--- src/rtl/elevator_controller.sv ---
// Six-floor SCAN elevator controller: latches cabin/hall calls, drives hoist and door.
// All outputs registered; a call sampled on edge k is acted on at edge k+1, no backpressure.
module elevator_controller #(
    parameter int BUTTONS_WIDTH = 6,
    parameter int FLOOR_CYCLES  = 4,
    parameter int DOOR_CYCLES   = 8
) (
    input  logic                     clk,
    input  logic                     reset,
    input  logic                     open_btn,
    input  logic                     close_btn,
    input  logic [BUTTONS_WIDTH-1:0] btn_num_in,
    input  logic [BUTTONS_WIDTH-1:0] btn_up_out,
    input  logic [BUTTONS_WIDTH-1:0] btn_down_out,
    output logic                     engine_up,
    output logic                     engine_down,
    output logic                     open_door,
    output logic                     close_door,
    output logic [BUTTONS_WIDTH-1:0] level_display
);

    localparam int FCW = (FLOOR_CYCLES > 1) ? $clog2(FLOOR_CYCLES) : 1;
    localparam int DCW = (DOOR_CYCLES > 1) ? $clog2(DOOR_CYCLES) : 1;
    localparam logic [FCW-1:0] FLOOR_LOAD = FCW'(FLOOR_CYCLES - 1);
    localparam logic [DCW-1:0] DOOR_LOAD  = DCW'(DOOR_CYCLES - 1);

    typedef logic [BUTTONS_WIDTH-1:0] vec_t;
    typedef enum logic [1:0] {IDLE, MOVE_UP, MOVE_DOWN, DOOR_OPEN} state_t;

    state_t         state_q;
    vec_t           cab_q, cab_d, up_q, up_d, dn_q, dn_d;
    vec_t           disp_q;
    logic           dir_up_q;
    logic [FCW-1:0] move_cnt_q;
    logic [DCW-1:0] door_cnt_q;
    logic           eng_up_q, eng_dn_q, open_q, close_q;

    vec_t pending, below_m, above_m, nxt_up, nxt_dn, above_nu, below_nd, clr;
    logic here_pend, here_btn, any_above, any_below, stop_up, stop_dn;

    // The one-hot display doubles as the floor register, so all floor
    // comparisons are done with masks derived from it.
    always_comb begin
        pending   = cab_q | up_q | dn_q;
        below_m   = disp_q - vec_t'(1);
        above_m   = ~(disp_q | below_m);
        nxt_up    = disp_q << 1;
        nxt_dn    = disp_q >> 1;
        above_nu  = ~(nxt_up | (nxt_up - vec_t'(1)));
        below_nd  = nxt_dn - vec_t'(1);
        here_pend = |(pending & disp_q);
        here_btn  = |((btn_num_in | btn_up_out | btn_down_out) & disp_q);
        any_above = |(pending & above_m);
        any_below = |(pending & below_m);
        // A reverse-direction call at the arrival floor only stops the car when
        // nothing lies further ahead, which the second term already covers.
        stop_up   = (|((cab_q | up_q) & nxt_up)) || !(|(pending & above_nu));
        stop_dn   = (|((cab_q | dn_q) & nxt_dn)) || !(|(pending & below_nd));
        clr       = (state_q == DOOR_OPEN) ? disp_q : '0;
        cab_d     = (cab_q | btn_num_in)   & ~clr;
        up_d      = (up_q  | btn_up_out)   & ~clr;
        dn_d      = (dn_q  | btn_down_out) & ~clr;
    end

    always_ff @(posedge clk or posedge reset) begin
        if (reset) begin
            state_q    <= IDLE;
            cab_q      <= '0;
            up_q       <= '0;
            dn_q       <= '0;
            disp_q     <= vec_t'(1);
            dir_up_q   <= 1'b1;
            move_cnt_q <= '0;
            door_cnt_q <= '0;
            eng_up_q   <= 1'b0;
            eng_dn_q   <= 1'b0;
            open_q     <= 1'b0;
            close_q    <= 1'b1;
        end else begin
            cab_q <= cab_d;
            up_q  <= up_d;
            dn_q  <= dn_d;
            case (state_q)
                IDLE: begin
                    if (here_pend || open_btn) begin
                        state_q    <= DOOR_OPEN;
                        door_cnt_q <= DOOR_LOAD;
                        open_q     <= 1'b1;
                        close_q    <= 1'b0;
                    end else if (dir_up_q && any_above) begin
                        state_q    <= MOVE_UP;
                        move_cnt_q <= FLOOR_LOAD;
                        eng_up_q   <= 1'b1;
                    end else if (any_below) begin
                        state_q    <= MOVE_DOWN;
                        dir_up_q   <= 1'b0;
                        move_cnt_q <= FLOOR_LOAD;
                        eng_dn_q   <= 1'b1;
                    end else if (any_above) begin
                        state_q    <= MOVE_UP;
                        dir_up_q   <= 1'b1;
                        move_cnt_q <= FLOOR_LOAD;
                        eng_up_q   <= 1'b1;
                    end
                end
                MOVE_UP: begin
                    if (move_cnt_q == '0) begin
                        disp_q <= nxt_up;
                        if (stop_up) begin
                            state_q    <= DOOR_OPEN;
                            eng_up_q   <= 1'b0;
                            open_q     <= 1'b1;
                            close_q    <= 1'b0;
                            door_cnt_q <= DOOR_LOAD;
                        end else begin
                            move_cnt_q <= FLOOR_LOAD;
                        end
                    end else begin
                        move_cnt_q <= move_cnt_q - 1'b1;
                    end
                end
                MOVE_DOWN: begin
                    if (move_cnt_q == '0) begin
                        disp_q <= nxt_dn;
                        if (stop_dn) begin
                            state_q    <= DOOR_OPEN;
                            eng_dn_q   <= 1'b0;
                            open_q     <= 1'b1;
                            close_q    <= 1'b0;
                            door_cnt_q <= DOOR_LOAD;
                        end else begin
                            move_cnt_q <= FLOOR_LOAD;
                        end
                    end else begin
                        move_cnt_q <= move_cnt_q - 1'b1;
                    end
                end
                DOOR_OPEN: begin
                    // Any reopen request outranks close_btn.
                    if (open_btn || here_btn) begin
                        door_cnt_q <= DOOR_LOAD;
                    end else if (close_btn || door_cnt_q == '0) begin
                        state_q    <= IDLE;
                        door_cnt_q <= '0;
                        open_q     <= 1'b0;
                        close_q    <= 1'b1;
                    end else begin
                        door_cnt_q <= door_cnt_q - 1'b1;
                    end
                end
                default: state_q <= IDLE;
            endcase
        end
    end

    assign engine_up     = eng_up_q;
    assign engine_down   = eng_dn_q;
    assign open_door     = open_q;
    assign close_door    = close_q;
    assign level_display = disp_q;

endmodule

--- config.mk ---
export PLATFORM = ihp-sg13g2
export DESIGN_NAME = elevator_controller
export DESIGN_NICKNAME = d
export VERILOG_FILES = /design/src/rtl/elevator_controller.sv
export SDC_FILE = /design/constraint.sdc
export NUM_CORES = 1
export LEC_CHECK = 0
export BUFFER_PORTS_ARGS = -buffer_cell sg13g2_buf_4
export CORE_ASPECT_RATIO = 1.5
export CORE_UTILIZATION = 53
export DETAILED_ROUTE_END_ITERATION = 10
export GPL_TIMING_DRIVEN = 0
export HOLD_SLACK_MARGIN = 0.12
export PLACE_DENSITY = 0.8
export SLEW_MARGIN = 20
export SYNTH_ARGS = -nofsm -noshare
export SYNTH_HDL_FRONTEND = slang
export SYNTH_SLANG_ARGS = --single-unit
--- constraint.sdc ---
create_clock -name clk -period 1.15 [get_ports clk]
set_input_delay 0.0575 -clock clk [delete_from_list [all_inputs] [get_ports clk]]
set_output_delay 0.0575 -clock clk [all_outputs]
set_load 0.02 [all_outputs]
==> summary.txt <==
status - finished, violations left
failing checks - negative setup slack
Buffers on Ports - 31
Cell Rows - 28
I/O pins - 32
simple-gate share of the synthesized area - 27.74%
Int Power - 3.168 mW
DR vias/cell - 6.750
unrepaired setup endpoints after global routing - true
latest clock arrival within the worst-skew pair - 230 ps
Synth Instances - 304
most common flop cell mapped by yosys - dfrbpq_1
Final WS setup - -259.2 ps
core area - 7671 um^2
TritonCTS clock tree - done
Synth Register Bits - 36
main combinational cell family by area after synthesis - simple AND/OR/NAND/NOR gates
Hold WC Path Type - input pin to asynchronous set/reset pin
initial core utilization - 55.51%
DIE AREA - 15660 um^2
Reg clk slew, reported paths - 50 ps
Max-cap violations - 0
die height - 144.8 um
largest net degree at the start of global routing - 9
Synth Cell Area - 4258 um^2
Synth cell types - 29
Clk pwr share - 14.5%
final WL - 11.12 mm
Worst Path Class, Setup - register to register
fmax - 709.6 MHz
share of cells above drive strength 1 - 22.66%
final setup skew - 5.492 ps
vias in the first global route - 2587
Vias - 2889
power density cells - 763.2 nW/um^2
part of the power in registers - 47.6%
WL/cell - 25.97 um
post-layout util - 77.58%
Sw Share - 30.24%
post-synthesis mux area share - 0.8523%
Period Utilization, post-route - 122.5%
Static Leakage - 158.0 nW
GR Util All Layers - 9.878%
first-pass GRT wire length - 17.35 mm
Worst Tran Pin Value - 371.0 ps
number of setup violations in the final report - 12
antenna violations before repair - 0
post-route cell area - 5951 um^2
Final nets - 445
DP Wirelength - 7.708 mm
post-synthesis compound-gate area fraction - 23.38%
yosys synthesis warning count - 1
CP Max Fanout - 5
cell taking the most area after synthesis - dfrbpq_1
total grt overflow - 0
most frequent cells in the layout - 49 x buf_4, 48 x buf_1, 38 x nor2_1, 38 x o21ai_1, 35 x a21oi_1
Net Sw Power - 1.374 mW
Peak VDD IR - 8.287 mV
Longest Clk Path Bufs - 2
Antenna Nets Post-Route - 0
Avg Synthesized Cell Area - 14.01 um^2
Hold Vio Cnt, Final - 0
DRT Pass-1 Iters - 4
fin crit period - 1409 ps
placed insts - 358
Chip Width - 108.2 um
number of max-fanout violations in the final report - 0
htree depth - 3
CTS Buf Count - 9
commonest non-fill, non-tap cell in the layout - buf_4
Sink Count - 36
drt initial violations - 421
Comb pwr share - 37.9%
DR DRC count - 0
global placement routability congestion - 0.4810
Slew Limit Fails - 0
Seq/Total Area, Yosys - 41.42%
dpl cell area - 4883 um^2
Synth area leaders - dfrbpq_1 41%, o21ai_1 8.1%, a21oi_1 7.5%
Setup crit end kind - register
required time worst endpoint - 1270 ps
Taps Inserted - 0
Layout area overhead - 39.75%
WP data arrival - 1530 ps
xor and xnor area share after synthesis - 0.6818%
startpoint class of the critical path - register
area fraction of the dominant cell type after synthesis - 41.42%
post-synth net total - 326
ant diodes - 0
Worst slew margin - 85.20%
final instance count without filler cells - 428
clock root buffer - buf_4
[worst paths after layout]
path / depth (start not counted) / startpoint / slack (ps) / end
max: 8 / level_display[1] / -260 / state_q[1]
min: 3 / reset / 280 / level_display[4]
max reg2reg: 8 / level_display[1] / -260 / state_q[1]
min reg2reg: 2 / engine_up / 300 / engine_up
max in group asynchronous: 4 / reset / 540 / cab_q[5]
min in group clk: 2 / engine_up / 300 / engine_up
[what timing repair did]
item | CTS | global route
setup endpoints to repair | 25 | 25
hold buffers | 19 | 0
setup buffers | 27 | 13
endpoints found under the hold margin | 21 | 0
resized for setup | 49 | 11
pin swaps | 29 | 17
[power groups by stage]
stage / clock network (mW) / logic [mW] / registers (mW)
2_1_floorplan: 0 / 0.849 / 2.18
3_3_place_gp: 0 / 1.26 / 2.17
3_5_place_dp: 0 / 1.32 / 2.18
4_1_cts: 0.667 / 1.59 / 2.16
5_1_grt: 0.711 / 1.86 / 2.18
6_report: 0.658 / 1.72 / 2.16
[cell usage after synthesis, types with 5 or more instances]
cell      instances
a21o_1            6
a21oi_1          35
a221oi_1          8
a22oi_1          13
buf_1            11
dfrbpq_1         36
inv_1            18
nand2_1          18
nand2b_1          7
nand3_1           9
nor2_1           41
nor2b_1           5
nor3_1           10
o21ai_1          38
or2_1             9
or3_1            12
[area by class of cell]
| class | instances | area [um^2] |
|---|---|---|
| buffer | 14 | 148.8 |
| clock buffer | 12 | 152.4 |
| clock inverter | 4 | 21.77 |
| fill | 324 | 1720 |
| inverter | 18 | 103.4 |
| multi-input combinational | 233 | 2288 |
| sequential | 36 | 1782 |
| timing repair buffer | 111 | 1455 |
[metrics by stage]
stage / setup TNS (ps) / hold slack (ps) / setup slack (ps) / total power, mW
global placement: -4152 / 231.5 / -353.1 / 3.426
detailed placement: -7619 / 237.6 / -610.7 / 3.504
CTS: -1984 / 258.3 / -222.2 / 4.416
finish: -2592 / 277.4 / -259.2 / 4.542
floorplan: -554.2 / 164.9 / -114.8 / 3.025
global route: -3840 / 275.9 / -359.1 / 4.752
[registers in the layout (all words and copies together) (netlist names)]
signal	flops
move_cnt_q	2
cab_q	6
state_q	2
up_q	6
dn_q	6
engine_down	1
engine_up	1
close_door	1
dir_up_q	1
level_display	6
door_cnt_q	3
open_door	1
[layer usage]
layer	up-vias	routed length, um	GRT usage (%)
Metal5	-	27	0
Metal4	3	1141	0.8804
Metal3	209	3882	11.79
Metal2	1325	6065	29.45
Metal1	1352	-	-
[worst max-delay path, cell delays in order, from the launching register on]
cell      delay [ps]
dfrbpq_2         200
buf_1             80
nand2b_2         120
nor4_2           190
mux2_1           210
and4_2           130
a21o_1           150
a221oi_1         130
or2_1            100
[kinds of logic (layout without fill, tap and decap cells)]
group / count (synthesis) / after routing
xor gates and xnor gates: 2 / 2
AOI/OAI and AO/OA: 100 / 100
and+or+nand+nor: 129 / 129
buffers and inverters: 35 / 159
DFF: 36 / 36
muxes: 2 / 2
Power figures use the tool's default switching activity.
